--- config.mk ---
export PLATFORM = asap7
export DESIGN_NAME = button_bcd_counter_flat
export DESIGN_NICKNAME = d
export VERILOG_FILES = /design/src/rtl/button_bcd_counter_if.sv /design/src/rtl/button_bcd_counter.sv /design/src/flat_wrapper.sv
export SDC_FILE = /design/constraint.sdc
export NUM_CORES = 1
export LEC_CHECK = 0
export BUFFER_PORTS_ARGS = -buffer_cell BUFx2_ASAP7_75t_R
export CORE_MARGIN = 1
export CORE_UTILIZATION = 45
export CORNER = BC
export CTS_BUF_LIST = BUFx16f_ASAP7_75t_R
export DETAILED_ROUTE_END_ITERATION = 16
export GPL_ROUTABILITY_DRIVEN = 0
export SLEW_MARGIN = 20
export SYNTH_ARGS = -nofsm -noshare
export SYNTH_HDL_FRONTEND = slang
export SYNTH_SLANG_ARGS = --single-unit
--- constraint.sdc ---
# times in ps, capacitances in fF
create_clock -name clk -period 285 [get_ports clk]
set_input_delay 57 -clock clk [delete_from_list [all_inputs] [get_ports clk]]
set_output_delay 57 -clock clk [all_outputs]
set_load 10 [all_outputs]
--- src/rtl/button_bcd_counter_if.sv ---
// Signal bundle between the button/control side and the two-digit BCD counter.
// The counter takes the slave modport; whoever drives the button and controls takes the master modport.
interface button_bcd_counter_if;
    logic       button;
    logic       enable;
    logic       hold;
    logic [3:0] bcd_ones;
    logic [3:0] bcd_tens;
    logic       btn_level;
    logic       press_pulse;
    logic       wrap;

    modport slave (
        input  button,
        input  enable,
        input  hold,
        output bcd_ones,
        output bcd_tens,
        output btn_level,
        output press_pulse,
        output wrap
    );

    modport master (
        output button,
        output enable,
        output hold,
        input  bcd_ones,
        input  bcd_tens,
        input  btn_level,
        input  press_pulse,
        input  wrap
    );
endinterface

--- src/rtl/button_bcd_counter.sv ---
// Debounced active-low push-button driving a 00-99 BCD counter with enable/hold
// controls and a rollover pulse.
module button_bcd_counter #(
    parameter int unsigned DEBOUNCE_CYCLES = 500000
) (
    input  logic                 clk,
    input  logic                 rst_n,
    button_bcd_counter_if.slave  bus
);

    localparam int unsigned CNT_W = (DEBOUNCE_CYCLES > 1) ? $clog2(DEBOUNCE_CYCLES) : 1;
    localparam logic [CNT_W-1:0] CNT_MAX = CNT_W'(DEBOUNCE_CYCLES - 1);

    typedef enum logic [1:0] {
        RELEASED,
        PRESS_WAIT,
        PRESSED,
        RELEASE_WAIT
    } state_t;

    state_t           state;
    state_t           state_nxt;
    logic [CNT_W-1:0] cnt;
    logic [CNT_W-1:0] cnt_nxt;
    logic             accept;

    logic             sync_meta;
    logic             sync_btn;

    logic             btn_level;
    logic             press_pulse;
    logic             wrap;
    logic [3:0]       ones;
    logic [3:0]       tens;
    logic [3:0]       ones_inc;
    logic [3:0]       tens_inc;
    logic             roll;

    // Synchronizer idles at 1 (released) so reset never fakes a press.
    always_ff @(posedge clk or negedge rst_n) begin
        if (!rst_n) begin
            sync_meta <= 1'b1;
            sync_btn  <= 1'b1;
        end else begin
            sync_meta <= bus.button;
            sync_btn  <= sync_meta;
        end
    end

    always_ff @(posedge clk or negedge rst_n) begin
        if (!rst_n) begin
            state       <= RELEASED;
            cnt         <= '0;
            btn_level   <= 1'b0;
            press_pulse <= 1'b0;
        end else begin
            state       <= state_nxt;
            cnt         <= cnt_nxt;
            btn_level   <= (state_nxt == PRESSED) || (state_nxt == RELEASE_WAIT);
            press_pulse <= accept;
        end
    end

    always_comb begin
        state_nxt = state;
        cnt_nxt   = cnt;
        accept    = 1'b0;
        case (state)
            RELEASED: begin
                if (!sync_btn) begin
                    state_nxt = PRESS_WAIT;
                    cnt_nxt   = '0;
                end
            end
            PRESS_WAIT: begin
                if (sync_btn) begin
                    state_nxt = RELEASED;
                end else if (cnt == CNT_MAX) begin
                    state_nxt = PRESSED;
                    accept    = 1'b1;
                end else begin
                    cnt_nxt = cnt + 1'b1;
                end
            end
            PRESSED: begin
                if (sync_btn) begin
                    state_nxt = RELEASE_WAIT;
                    cnt_nxt   = '0;
                end
            end
            RELEASE_WAIT: begin
                if (!sync_btn) begin
                    state_nxt = PRESSED;
                end else if (cnt == CNT_MAX) begin
                    state_nxt = RELEASED;
                end else begin
                    cnt_nxt = cnt + 1'b1;
                end
            end
            default: begin
                state_nxt = RELEASED;
                cnt_nxt   = '0;
            end
        endcase
    end

    always_comb begin
        ones_inc = ones + 4'd1;
        tens_inc = tens;
        roll     = 1'b0;
        if (ones == 4'd9) begin
            ones_inc = 4'd0;
            if (tens == 4'd9) begin
                tens_inc = 4'd0;
                roll     = 1'b1;
            end else begin
                tens_inc = tens + 4'd1;
            end
        end
    end

    // A pulse arriving while disabled or held is simply dropped, never queued.
    always_ff @(posedge clk or negedge rst_n) begin
        if (!rst_n) begin
            ones <= '0;
            tens <= '0;
            wrap <= 1'b0;
        end else begin
            wrap <= 1'b0;
            if (!bus.enable) begin
                ones <= '0;
                tens <= '0;
            end else if (!bus.hold && press_pulse) begin
                ones <= ones_inc;
                tens <= tens_inc;
                wrap <= roll;
            end
        end
    end

    assign bus.bcd_ones    = ones;
    assign bus.bcd_tens    = tens;
    assign bus.btn_level   = btn_level;
    assign bus.press_pulse = press_pulse;
    assign bus.wrap        = wrap;

    a_digits_bcd: assert property (@(posedge clk) disable iff (!rst_n) (ones <= 4'd9) && (tens <= 4'd9));
    a_pulse_single: assert property (@(posedge clk) disable iff (!rst_n) press_pulse |=> !press_pulse);
    a_wrap_single: assert property (@(posedge clk) disable iff (!rst_n) wrap |=> !wrap);

endmodule

--- src/flat_wrapper.sv ---
// flat-port wrapper written by rule: the top's interface ports become plain ports
module button_bcd_counter_flat 
#(
    parameter int unsigned DEBOUNCE_CYCLES = 500000
)
  (clk, rst_n, bus_button, bus_enable, bus_hold, bus_bcd_ones, bus_bcd_tens, bus_btn_level, bus_press_pulse, bus_wrap);
  button_bcd_counter_if bus_i ();
  input  logic clk;
  input  logic rst_n;
  input wire logic [$bits(bus_i.button)-1:0] bus_button;
  input wire logic [$bits(bus_i.enable)-1:0] bus_enable;
  input wire logic [$bits(bus_i.hold)-1:0] bus_hold;
  output wire logic [$bits(bus_i.bcd_ones)-1:0] bus_bcd_ones;
  output wire logic [$bits(bus_i.bcd_tens)-1:0] bus_bcd_tens;
  output wire logic [$bits(bus_i.btn_level)-1:0] bus_btn_level;
  output wire logic [$bits(bus_i.press_pulse)-1:0] bus_press_pulse;
  output wire logic [$bits(bus_i.wrap)-1:0] bus_wrap;
  assign bus_i.button = bus_button;
  assign bus_i.enable = bus_enable;
  assign bus_i.hold = bus_hold;
  assign bus_bcd_ones = bus_i.bcd_ones;
  assign bus_bcd_tens = bus_i.bcd_tens;
  assign bus_btn_level = bus_i.btn_level;
  assign bus_press_pulse = bus_i.press_pulse;
  assign bus_wrap = bus_i.wrap;
  button_bcd_counter #(.DEBOUNCE_CYCLES(DEBOUNCE_CYCLES)) u_core (.clk(clk), .rst_n(rst_n), .bus(bus_i));
endmodule
==> metrics.csv, run 1 <==
stage,metric,value,unit
status,outcome,"finished, final reports clean",
clocking,Worst-Skew Late Latency,31,ps
synthesis,"post-synthesis share of cell area spent on and, or, nand and nor gates",28.4,%
setup_path,nature of the critical path endpoint,flip-flop,
sta,Sum Neg Setup Slack,0,ps
drt,detailed-route vias per instance,6.25,
setup_path,worst endpoint data arrival time,256,ps
power_and_ir_drop,power density normalized to cell area,13400,nW/um^2
synthesis,YS warnings,1,
power_and_ir_drop,leakage dissipation,14.3,nW
clocking,clock tree from TritonCTS,built,
job,max capacitance violation total,0,
drt,wire length after detailed routing,396,microns
finish,share of final-layout standard cells stronger than drive strength 1,24.9,%
setup_path,crit start category,flip-flop,
synthesis,complex-gate fraction of the synthesized area,14.2,%
global_route,global-route usage over all layers,5.90,%
clocking,Max Root-Sink Buffers,2,
place,Port Buffer Count,15,
drt,vias post-DR,1718,
synthesis,adder-cell area share of the yosys netlist,0,%
sta,portion of the clock cycle consumed by the worst path in the final layout,84.2,%
floorplan,Ports,16,
clocking,total clock buffers created by CTS,5,
sta,relative slew slack,64.1,%
place,Post-Place Cell Area,28.9,sq um
sta,fmax,4170,MHz
sta,setup-violating endpoint count in the final report,0,
drt,TritonRoute pass-1 iters,3,
clocking,Resized cells post-CTS,0,
finish,Reg area,12.5,sq um
clocking,clock slew seen by the registers of the worst setup and hold paths,8,ps
sta,slew of the pin with the lowest slew margin,115,ps
sta,unrepaired setup endpoints after global routing,false,
floorplan,number of placement rows,27,
clocking,Setup Buffers After CTS,0,
clocking,CTS Sinks,33,
clocking,hold buffers post-CTS,0,
finish,"top library cells by usage in the layout, fill and taps aside","33 x DFFASRHQNx1_ASAP7_75t_R, 33 x TIEHIx1_ASAP7_75t_R, 22 x INVx1_ASAP7_75t_R",
synthesis,netlist area before placement,25.2,sq um
synthesis,"flops & latches, synth",33,
global_route,wire length of the first global-routing pass,685,microns
sta,Final Max Slew Viols,0,
synthesis,largest family of logic cells by synthesized area,simple AND/OR/NAND/NOR gates,
finish,final design area excluding fillers,30.7,sq um
power_and_ir_drop,peak ir drop on the vdd network,4.15,mV
drt,initial DRC count,20,
floorplan,horizontal die dimension,9.49,microns
setup_path,maximum fanout along the worst path,10,
floorplan,Placeable Area,54.3,sq um
floorplan,Die Y-Extent,9.49,microns
clocking,CTS root buf,BUFx16f_ASAP7_75t_R,
drt,remaining routing DRC violations,0,
finish,final-layout fill cell count,278,
sta,setup skew after layout,2.14,ps
clocking,maximum level of the CTS H-tree,2,
global_route,global route total overflow,0,
setup_path,required arrival time at the worst endpoint,301,ps
finish,antenna fix cells,0,
global_route,pin count of the biggest net entering global routing,34,
floorplan,die area,90.0,sq um
place,dpl hpwl,289,microns
finish,number of nets in the layout,225,
drt,number of nets with antenna violations after routing,0,
global_route,number of global-route vias before repair,1586,
floorplan,starting density of the core,46.5,%
worst_hold_path,Hold/Removal Path Class,in -> reg,
sta,"Hold Violations, Final",0,
synthesis,Gate Count Post-Synth,170,
synthesis,library cells used by synthesis,32,
synthesis,sequential area share after synthesis,49.6,%
sta,min cycle time layout,240,ps
setup_path,type of the worst setup path,reg -> reg,
finish,"Area growth, synth to finish",21.7,%
drt,per-cell routed wire length,1.44,microns
synthesis,post-synthesis area per instance,0.148,sq um
synthesis,XOR/XNOR share of the synthesized area,1.91,%
finish,combined area of the multi-input logic cells,11.2,sq um
==> through the flow <==
stage / cells / util [%] / hold WS, ps / total power, mW / setup slack (ps)
after floorplan: 202 / - / 30.8 / 0.166 / 60.8
after global placement: 267 / 53.2 / 31.9 / 0.173 / 50.4
after detailed placement: 267 / 53.2 / 32.4 / 0.174 / 48.7
after CTS: 275 / 56.5 / 25.0 / 0.416 / 46.9
after global routing: 275 / 56.5 / 23.3 / 0.424 / 41.5
final: 275 / 56.5 / 25.1 / 0.412 / 45.0
==> layout make-up <==
class | instances | share of cell area, %
Clock buffer | 5 | 5.22
Clock inverter | 3 | 0.570
Inverter | 22 | 3.18
Multi-Input combinational cell | 109 | 36.6
Sequential cell | 33 | 40.7
Tap cell | 54 | 5.13
Tie cell | 33 | 4.70
Timing Repair Buffer | 16 | 3.85
==> state kept, by name (all words and copies together) (netlist names) <==
register	count
u_core.cnt	19
u_core.bus.bcd_ones	4
u_core.bus.bcd_tens	4
u_core.bus.btn_level	1
u_core.bus.press_pulse	1
u_core.bus.wrap	1
u_core.state	1
u_core.sync_btn	1
u_core.sync_meta	1
==> path summary, 6_finish.rpt <==
| kind | end | cells after the start | start | slack (ps) |
|---|---|---|---|---|
| worst max-delay path | u_core.cnt[18] | 5 | u_core.cnt[0] | 45 |
| worst min-delay path | u_core.sync_meta | 1 | bus_button | 25 |
| worst max register to register | u_core.cnt[18] | 5 | u_core.cnt[0] | 45 |
| worst min register to register | u_core.sync_btn | 1 | u_core.sync_meta | 32 |
| max in group asynchronous | u_core.sync_meta | 1 | rst_n | 188 |
| min in group asynchronous | u_core.bus.bcd_tens[3] | 1 | rst_n | 43 |
==> worst max-delay path, stage by stage (launching register included) <==
cell	delay (ps)
DFFASRHQNx1_ASAP7_75t_R	56
OR4x2_ASAP7_75t_R	44
OR4x2_ASAP7_75t_R	40
OR3x1_ASAP7_75t_R	44
OAI21x1_ASAP7_75t_R	17
AND3x2_ASAP7_75t_R	21
==> synthesized netlist by cell type <==
| cell | count | share of area (%) |
|---|---|---|
| AND5x1_ASAP7_75t_R | 3 | 1.4 |
| AO221x1_ASAP7_75t_R | 3 | 1.7 |
| AO31x2_ASAP7_75t_R | 1 | 0.92 |
| OA211x2_ASAP7_75t_R | 5 | 2.3 |
| INVx2_ASAP7_75t_R | 1 | 0.23 |
| NOR2x1_ASAP7_75t_R | 10 | 3.5 |
| AO21x1_ASAP7_75t_R | 3 | 1.0 |
| BUFx6f_ASAP7_75t_R | 1 | 0.58 |
| OR4x2_ASAP7_75t_R | 4 | 1.8 |
| AND4x1_ASAP7_75t_R | 2 | 0.81 |
| XOR2x2_ASAP7_75t_R | 2 | 1.3 |
| OR5x1_ASAP7_75t_R | 1 | 0.46 |
| OA21x2_ASAP7_75t_R | 3 | 1.2 |
| NAND2x1_ASAP7_75t_R | 7 | 2.4 |
| NOR3x1_ASAP7_75t_R | 1 | 0.64 |
| DFFASRHQNx1_ASAP7_75t_R | 33 | 50 |
| OR3x4_ASAP7_75t_R | 1 | 0.52 |
| AOI21x1_ASAP7_75t_R | 2 | 0.92 |
| BUFx3_ASAP7_75t_R | 2 | 0.69 |
| AND3x2_ASAP7_75t_R | 1 | 0.40 |
| OR4x1_ASAP7_75t_R | 5 | 2.0 |
| TIEHIx1_ASAP7_75t_R | 1 | 0.17 |
| XNOR2x2_ASAP7_75t_R | 1 | 0.64 |
| BUFx2_ASAP7_75t_R | 2 | 0.58 |
| OR2x4_ASAP7_75t_R | 2 | 0.92 |
| INVx1_ASAP7_75t_R | 21 | 3.6 |
| OR2x2_ASAP7_75t_R | 6 | 2.1 |
| AO22x1_ASAP7_75t_R | 1 | 0.52 |
| OAI21x1_ASAP7_75t_R | 12 | 5.5 |
| AND3x1_ASAP7_75t_R | 12 | 4.2 |
| OR3x1_ASAP7_75t_R | 16 | 5.5 |
| AND2x2_ASAP7_75t_R | 5 | 1.7 |
==> layer usage <==
layer / global-route usage, % / part of all wire (%) / routed length (microns)
M2: 12.8 / 38 / 150
M3: 11.8 / 51 / 202
M4: 2.39 / 8.3 / 33
M5: 1.82 / 2.5 / 10
M6: 0 / 0 / 0
M7: 0 / 0 / 0
==> cells by family (layout without fill, tap and decap cells) <==
| kind of cell | Yosys count | count (layout) |
|---|---|---|
| compound gates | 30 | 30 |
| xor+xnor | 3 | 3 |
| buf+inv | 27 | 46 |
| flops | 33 | 33 |
| other cells | 1 | 33 |
| simple gates | 76 | 76 |
==> where the power goes <==
part,switching (mW),internal (mW),total [mW]
Combinational,0.0234,0.0170,0.0404
Sequential,0.0125,0.119,0.132
Clock,0.0768,0.163,0.240
Total,0.113,0.299,0.412
Note: power is estimated with default switching activity, not from simulation.
==> inputs of run 2 (changes only) <==
--- a/config.mk
+++ b/config.mk
@@ -12,6 +12,7 @@
 export CTS_BUF_LIST = BUFx16f_ASAP7_75t_R
 export DETAILED_ROUTE_END_ITERATION = 16
 export GPL_ROUTABILITY_DRIVEN = 0
+export PLACE_DENSITY = 0.67
 export SLEW_MARGIN = 20
 export SYNTH_ARGS = -nofsm -noshare
 export SYNTH_HDL_FRONTEND = slang
==> constraint.sdc (replaced) <==
# times in ps, capacitances in fF
create_clock -name clk -period 200 [get_ports clk]
set_input_delay 40 -clock clk [delete_from_list [all_inputs] [get_ports clk]]
set_output_delay 40 -clock clk [all_outputs]
set_load 10 [all_outputs]
==> metrics.csv, run 2 (synthesis gave the netlist of run 1 again) <==
stage,metric,value,unit,change
place,Post-Place Cell Area,30.9,sq um,+6.8%
clocking,CTS root buf,BUFx16f_ASAP7_75t_R,,
status,violated checks,setup timing,,
sta,PnR worst setup slack,-0.599,ps,-45.6 ps
drt,remaining routing DRC violations,0,,unchanged
finish,final-layout fill cell count,296,,+6.5%
drt,TritonRoute pass-1 iters,2,,-1
floorplan,Ports,16,,unchanged
global_route,number of global-route vias before repair,1650,,+4.0%
finish,"flip-flop count of the largest register, all copies and words added",19,,unchanged
sta,relative slew slack,65.6,%,+1.5 points
global_route,global route total overflow,0,,unchanged
drt,top routing layer in use,M5,,
clocking,total clock buffers created by CTS,5,,unchanged
setup_path,nature of the critical path endpoint,flip-flop,,
drt,initial DRC count,10,,-50%
drt,detailed-route vias per instance,6.00,,-3.9%
setup_path,worst endpoint data arrival time,218,ps,-38 ps
power_and_ir_drop,combinational group share of total power,14.3,%,+4.5 points
sta,fmax,4990,MHz,+20%
floorplan,number of placement rows,27,,unchanged
clocking,maximum level of the CTS H-tree,2,,unchanged
clocking,Worst-Skew Late Latency,32,ps,about the same
floorplan,Die Y-Extent,9.49,microns,unchanged
drt,M3 layer wire length in the routed design,214,microns,+5.9%
clocking,Max Root-Sink Buffers,2,,unchanged
finish,number of nets in the layout,249,,+11%
worst_hold_path,Hold/Removal Path Class,in -> reg,,
power_and_ir_drop,total power consumption of the routed design,615,uW,+49%
drt,wire length after detailed routing,414,microns,+4.5%
finish,"Area growth, synth to finish",30.6,%,
place,Port Buffer Count,15,,unchanged
sta,min cycle time layout,201,ps,-39.4 ps
place,dpl hpwl,307,microns,+6.4%
clocking,Resized cells post-CTS,0,,unchanged
power_and_ir_drop,share of total power in the clock network,56.7,%,-1.5 points
clocking,hold buffers post-CTS,0,,unchanged
sta,setup skew after layout,2.69,ps,+0.548 ps
setup_path,required arrival time at the worst endpoint,217,ps,-84 ps
clocking,CTS Sinks,33,,unchanged
setup_path,maximum fanout along the worst path,10,,unchanged
power_and_ir_drop,part of the power in registers,29.0,%,-3.0 points
clocking,clock tree from TritonCTS,built,,
floorplan,starting density of the core,46.5,%,unchanged
floorplan,die area,90.0,sq um,unchanged
worst_hold_path,hold path cells,1,,unchanged
setup_path,endpoint of the most critical register-to-register path,u_core.cnt[18],,
sta,portion of the clock cycle consumed by the worst path in the final layout,100,%,+16 points
status,outcome,finished with violations,,
finish,antenna fix cells,0,,unchanged
power_and_ir_drop,fraction of power spent switching nets,27.7,%,+0.33 points
global_route,wire length of the first global-routing pass,702,microns,+2.5%
setup_path,beginning of the worst register-to-register path,u_core.cnt[4],,
worst_hold_path,endpoint of the worst hold path,u_core.sync_meta,,
floorplan,Placeable Area,54.3,sq um,unchanged
finish,share of final-layout standard cells stronger than drive strength 1,32.7,%,+7.8 points
floorplan,horizontal die dimension,9.49,microns,unchanged
sta,Sum Neg Setup Slack,-0.599,ps,-0.599 ps
drt,number of nets with antenna violations after routing,0,,unchanged
sta,setup-violating endpoint count in the final report,1,,+1
drt,M4 layer wire length in the routed design,28,microns,-15%
drt,per-cell routed wire length,1.38,microns,-3.8%
finish,register ranked first by flip-flop count,u_core.cnt,,
job,max capacitance violation total,0,,unchanged
global_route,global-route usage over all layers,6.22,%,+0.32 points
power_and_ir_drop,Int Pwr,445,uW,+49%
sta,Final Max Slew Viols,0,,unchanged
drt,vias post-DR,1795,,+4.5%
setup_path,R2R cell count,6,,+1
finish,"top library cells by usage in the layout, fill and taps aside","33 x DFFASRHQNx1_ASAP7_75t_R, 33 x TIEHIx1_ASAP7_75t_R, 23 x BUFx3_ASAP7_75t_R",,
finish,final design area excluding fillers,33.0,sq um,+7.4%
sta,Worst Hold Margin,6.56,ps,-18.5 ps
setup_path,crit start category,flip-flop,,
sta,unrepaired setup endpoints after global routing,true,,
power_and_ir_drop,leakage dissipation,17.9,nW,+25%
power_and_ir_drop,net switching power,170,uW,+51%
global_route,pin count of the biggest net entering global routing,34,,unchanged
place,Post-Place Setup Slack,-2.72,ps,-51.4 ps
worst_hold_path,hold path start,bus_button,,
clocking,clock slew seen by the registers of the worst setup and hold paths,9,ps,+2 ps
power_and_ir_drop,peak ir drop on the vdd network,6.39,mV,+54%
sta,slew of the pin with the lowest slew margin,110,ps,-4.90 ps
power_and_ir_drop,power density normalized to cell area,18700,nW/um^2,+39%
drt,post-route M2 wirelength,158,microns,+5.3%
sta,"Hold Violations, Final",0,,unchanged
setup_path,type of the worst setup path,reg -> reg,,
setup_path,reg2reg setup slack,-0.6,ps,-46 ps
-- run 2: timing repair --
item,4_1_cts,5_1_grt
setup endpoints to repair,5,11
pin swaps,0,1
setup buffers,2,1
cloned,0,0
-- run 2: layout make-up --
type                       instances  area (sq um)  area share, %
sequential                        33          12.5           37.9
multi-input combinational        109          11.2           34.1
timing repair buffer              40          3.40           10.3
clock buffer                       5          1.60           4.87
tap                               54          1.57           4.78
tie                               33          1.44           4.38
inverter                          22         0.977           2.96
clock inverter                     3         0.219          0.663
-- run 2: power by group through the flow --
stage	sequential [mW]	clock [mW]	combinational [mW]
finish	0.178	0.349	0.0880
detailed placement	0.183	0	0.0773
floorplan	0.188	0	0.0497
global route	0.179	0.360	0.0921
CTS	0.178	0.352	0.0877
global placement	0.183	0	0.0772
-- run 2: per-stage QoR --
stage,cells,util [%]
final,299,60.7
after global routing,299,60.7
after CTS,298,60.5
after detailed placement,288,56.8
after global placement,288,56.8
after floorplan,202,-
-- run 2: metal layers --
metal  track usage [%]  up-vias
M7                   0        -
M6                   0        0
M5                2.26        0
M4                2.48       14
M3                12.6       75
M2                13.0     1002
M1                   -      704
-- run 2: worst max path at each step --
stage                        startpoint        endpoint  slack [ps]  cells past startpoint
after floorplan           u_core.cnt[0]  u_core.cnt[12]         -20                      5
after global placement    u_core.cnt[3]  u_core.cnt[12]          -2                      5
after detailed placement  u_core.cnt[1]  u_core.cnt[12]          -3                      5
after CTS                 u_core.cnt[0]  u_core.cnt[12]         0.9                      5
after global routing      u_core.cnt[0]  u_core.cnt[18]          -4                      6
final                     u_core.cnt[4]  u_core.cnt[18]        -0.6                      6
-- run 2: worst max-delay path, stage by stage, from the launching register on --
cell and delay, ps:
DFFASRHQNx1_ASAP7_75t_R 43, OR4x1_ASAP7_75t_R 32, OR4x2_ASAP7_75t_R 38, OR3x1_ASAP7_75t_R 25, BUFx6f_ASAP7_75t_R 17, OAI21x1_ASAP7_75t_R 10, AND3x2_ASAP7_75t_R 20
==> inputs of run 3 (changes only) <==
--- a/config.mk
+++ b/config.mk
@@ -6,13 +6,15 @@
 export NUM_CORES = 1
 export LEC_CHECK = 0
 export BUFFER_PORTS_ARGS = -buffer_cell BUFx2_ASAP7_75t_R
+export CELL_PAD_IN_SITES_DETAIL_PLACEMENT = 1
+export CELL_PAD_IN_SITES_GLOBAL_PLACEMENT = 2
 export CORE_MARGIN = 1
-export CORE_UTILIZATION = 45
+export CORE_UTILIZATION = 37
 export CORNER = BC
 export CTS_BUF_LIST = BUFx16f_ASAP7_75t_R
 export DETAILED_ROUTE_END_ITERATION = 16
 export GPL_ROUTABILITY_DRIVEN = 0
-export PLACE_DENSITY = 0.67
+export PLACE_DENSITY_LB_ADDON = 0.1
 export SLEW_MARGIN = 20
 export SYNTH_ARGS = -nofsm -noshare
 export SYNTH_HDL_FRONTEND = slang
==> metrics.csv, run 3 (synthesis gave the netlist of run 1 again) <==
stage,metric,value,unit,change
status,outcome,finished with violations,,
status,violated checks,setup timing,,
clocking,total clock buffers created by CTS,5,,unchanged
power_and_ir_drop,peak ir drop on the vdd network,6.34,mV,-0.74%
setup_path,slowest CP cell,DFFASRHQNx1_ASAP7_75t_R,,
global_route,global-route usage over all layers,6.30,%,+0.077 points
drt,detailed-route vias per instance,5.93,,-1.2%
finish,Final Instance Count excl. Fillers,307,,+2.7%
sta,unrepaired setup endpoints after global routing,true,,
finish,number of nets in the layout,251,,+0.80%
floorplan,horizontal die dimension,10.3,microns,+8.1%
setup_path,Worst setup endpoint,u_core.cnt[12],,
setup_path,nature of the critical path endpoint,flip-flop,,
drt,post-route M2 wirelength,197,microns,+25%
floorplan,Ports,16,,unchanged
finish,combined area of the multi-input logic cells,11.4,sq um,+1.4%
clocking,CTS Sinks,33,,unchanged
setup_path,worst path bufs/invs,0,,-1
power_and_ir_drop,leakage dissipation,18.3,nW,+1.8%
sta,setup skew after layout,2.17,ps,-0.520 ps
worst_hold_path,hold path start,bus_button,,
place,Post-Place Cell Area,31.1,sq um,+0.66%
finish,"Area growth, synth to finish",32.2,%,
drt,top routing layer in use,M5,,
drt,M3 layer wire length in the routed design,259,microns,+21%
setup_path,crit start category,flip-flop,,
power_and_ir_drop,power density normalized to cell area,18300,nW/um^2,-2.1%
sta,"Hold Violations, Final",0,,unchanged
sta,setup-violating endpoint count in the final report,2,,+1
finish,register ranked first by flip-flop count,u_core.cnt,,
setup_path,delay of the slowest critical-path stage,48,ps,+5 ps
clocking,maximum level of the CTS H-tree,2,,unchanged
drt,initial DRC count,44,,+34
sta,Final Max Slew Viols,0,,unchanged
setup_path,required arrival time at the worst endpoint,217,ps,about the same
setup_path,cell-by-cell trace of the critical path,"OR4x2, OR4x2, OR4x2, XOR2x2, AND2x2",,
sta,portion of the clock cycle consumed by the worst path in the final layout,103,%,+2.5 points
floorplan,number of placement rows,30,,+11%
setup_path,"Largest delay share family, worst path",simple AND/OR/NAND/NOR gates,,
floorplan,Placeable Area,66.5,sq um,+22%
floorplan,die area,105,sq um,+17%
finish,core utilization of the finished layout,50.2,%,-10 points
finish,"top library cells by usage in the layout, fill and taps aside","33 x DFFASRHQNx1_ASAP7_75t_R, 33 x TIEHIx1_ASAP7_75t_R, 26 x BUFx3_ASAP7_75t_R",,
setup_path,CP Launch Point,u_core.cnt[1],,
sta,min cycle time layout,206,ps,+4.91 ps
sta,slew of the pin with the lowest slew margin,85.7,ps,-24.4 ps
clocking,Max Root-Sink Buffers,2,,unchanged
drt,vias post-DR,1820,,+1.4%
finish,final design area excluding fillers,33.4,sq um,+1.2%
setup_path,type of the worst setup path,reg -> reg,,
sta,relative slew slack,73.2,%,+7.6 points
drt,per-cell routed wire length,1.61,microns,+16%
floorplan,Die Y-Extent,10.3,microns,+8.1%
clocking,clock tree from TritonCTS,built,,
setup_path,endpoint of the most critical register-to-register path,u_core.cnt[12],,
global_route,pin count of the biggest net entering global routing,26,,-24%
setup_path,cell depth of the worst setup path,5,,-1
place,dpl hpwl,373,microns,+21%
clocking,CTS root buf,BUFx16f_ASAP7_75t_R,,
finish,"flip-flop count of the largest register, all copies and words added",19,,unchanged
setup_path,reg2reg setup slack,-6,ps,-5 ps
sta,fmax,4870,MHz,-2.4%
setup_path,worst endpoint data arrival time,223,ps,+5 ps
place,number of instances in the placed design,295,,+2.4%
place,Post-Place Setup Slack,-13.2,ps,-10.5 ps
setup_path,beginning of the worst register-to-register path,u_core.cnt[1],,
drt,TritonRoute pass-1 iters,2,,unchanged
global_route,global route total overflow,0,,unchanged
job,max capacitance violation total,0,,unchanged
finish,antenna fix cells,0,,unchanged
finish,final-layout fill cell count,450,,+52%
place,Port Buffer Count,15,,unchanged
drt,remaining routing DRC violations,0,,unchanged
setup_path,R2R cell count,5,,-1
drt,number of nets with antenna violations after routing,0,,unchanged
setup_path,maximum fanout along the worst path,4,,-6
drt,M4 layer wire length in the routed design,19,microns,-32%
floorplan,starting density of the core,38.0,%,-8.5 points
drt,wire length after detailed routing,494,microns,+19%
global_route,wire length of the first global-routing pass,820,microns,+17%
sta,PnR worst setup slack,-5.50,ps,-4.91 ps
clocking,clock slew seen by the registers of the worst setup and hold paths,8,ps,about the same
global_route,number of global-route vias before repair,1798,,+9.0%
finish,share of final-layout standard cells stronger than drive strength 1,33.6,%,+0.95 points
setup_path,cell type with the highest occurrence count on the critical path,OR4x2_ASAP7_75t_R,,
worst_hold_path,Hold/Removal Path Class,in -> reg,,
sta,Worst Hold Margin,8.16,ps,+1.60 ps
finish,Reg area,12.5,sq um,unchanged
clocking,Worst-Skew Late Latency,31,ps,about the same
==> run 3: metal layers <==
layer | up-vias | global-route usage [%]
M6 | 0 | 0
M5 | 0 | 2.40
M3 | 50 | 13.2
M2 | 1042 | 13.3
M1 | 708 | -
M7 | - | 0
M4 | 20 | 1.87
==> run 3: worst register-to-register path, stage delays in order (launching register included) <==
cell and delay [ps]:
DFFASRHQNx1_ASAP7_75t_R 48, OR4x2_ASAP7_75t_R 34, OR4x2_ASAP7_75t_R 36, OR4x2_ASAP7_75t_R 35, XOR2x2_ASAP7_75t_R 25, AND2x2_ASAP7_75t_R 14
==> run 3: per-stage QoR <==
stage	TNS, ps	power (mW)
floorplan	-121	0.238
global placement	-65.0	0.255
detailed placement	-79.4	0.256
CTS	-6.73	0.611
global route	-32.0	0.626
finish	-6.39	0.609
==> run 3: how the worst min path moves through the flow <==
stage | end | slack, ps | depth (start not counted)
floorplan | u_core.sync_btn | 14 | 0
global placement | u_core.sync_btn | 31 | 1
detailed placement | u_core.sync_btn | 33 | 1
CTS | u_core.sync_meta | 8 | 1
global route | u_core.sync_meta | 8 | 1
finish | u_core.sync_meta | 8 | 1
==> run 3: cell type report <==
class,count,share of cell area (%)
flip-flops and latches,33,37.5
tie cells,33,4.33
repair buffers,42,10.5
clock buffers,5,4.81
inverters,22,2.93
multi-input cells,109,34.2
well taps,60,5.24
clock inverters,3,0.524
==> run 3: where the power goes <==
| group | internal, mW | leakage, nW | switching [mW] |
|---|---|---|---|
| clock network | 0.232 | 1.73 | 0.112 |
| registers | 0.170 | 3.38 | 0.00944 |
| logic | 0.0385 | 13.1 | 0.0475 |
| total | 0.441 | 18.3 | 0.169 |
==> run 3: timing repair <==
action	4_1_cts	5_1_grt
resized for setup	1	2
setup buffers	3	1
pin swaps	1	4
endpoints found under the setup margin	9	13
hold buffers	0	0
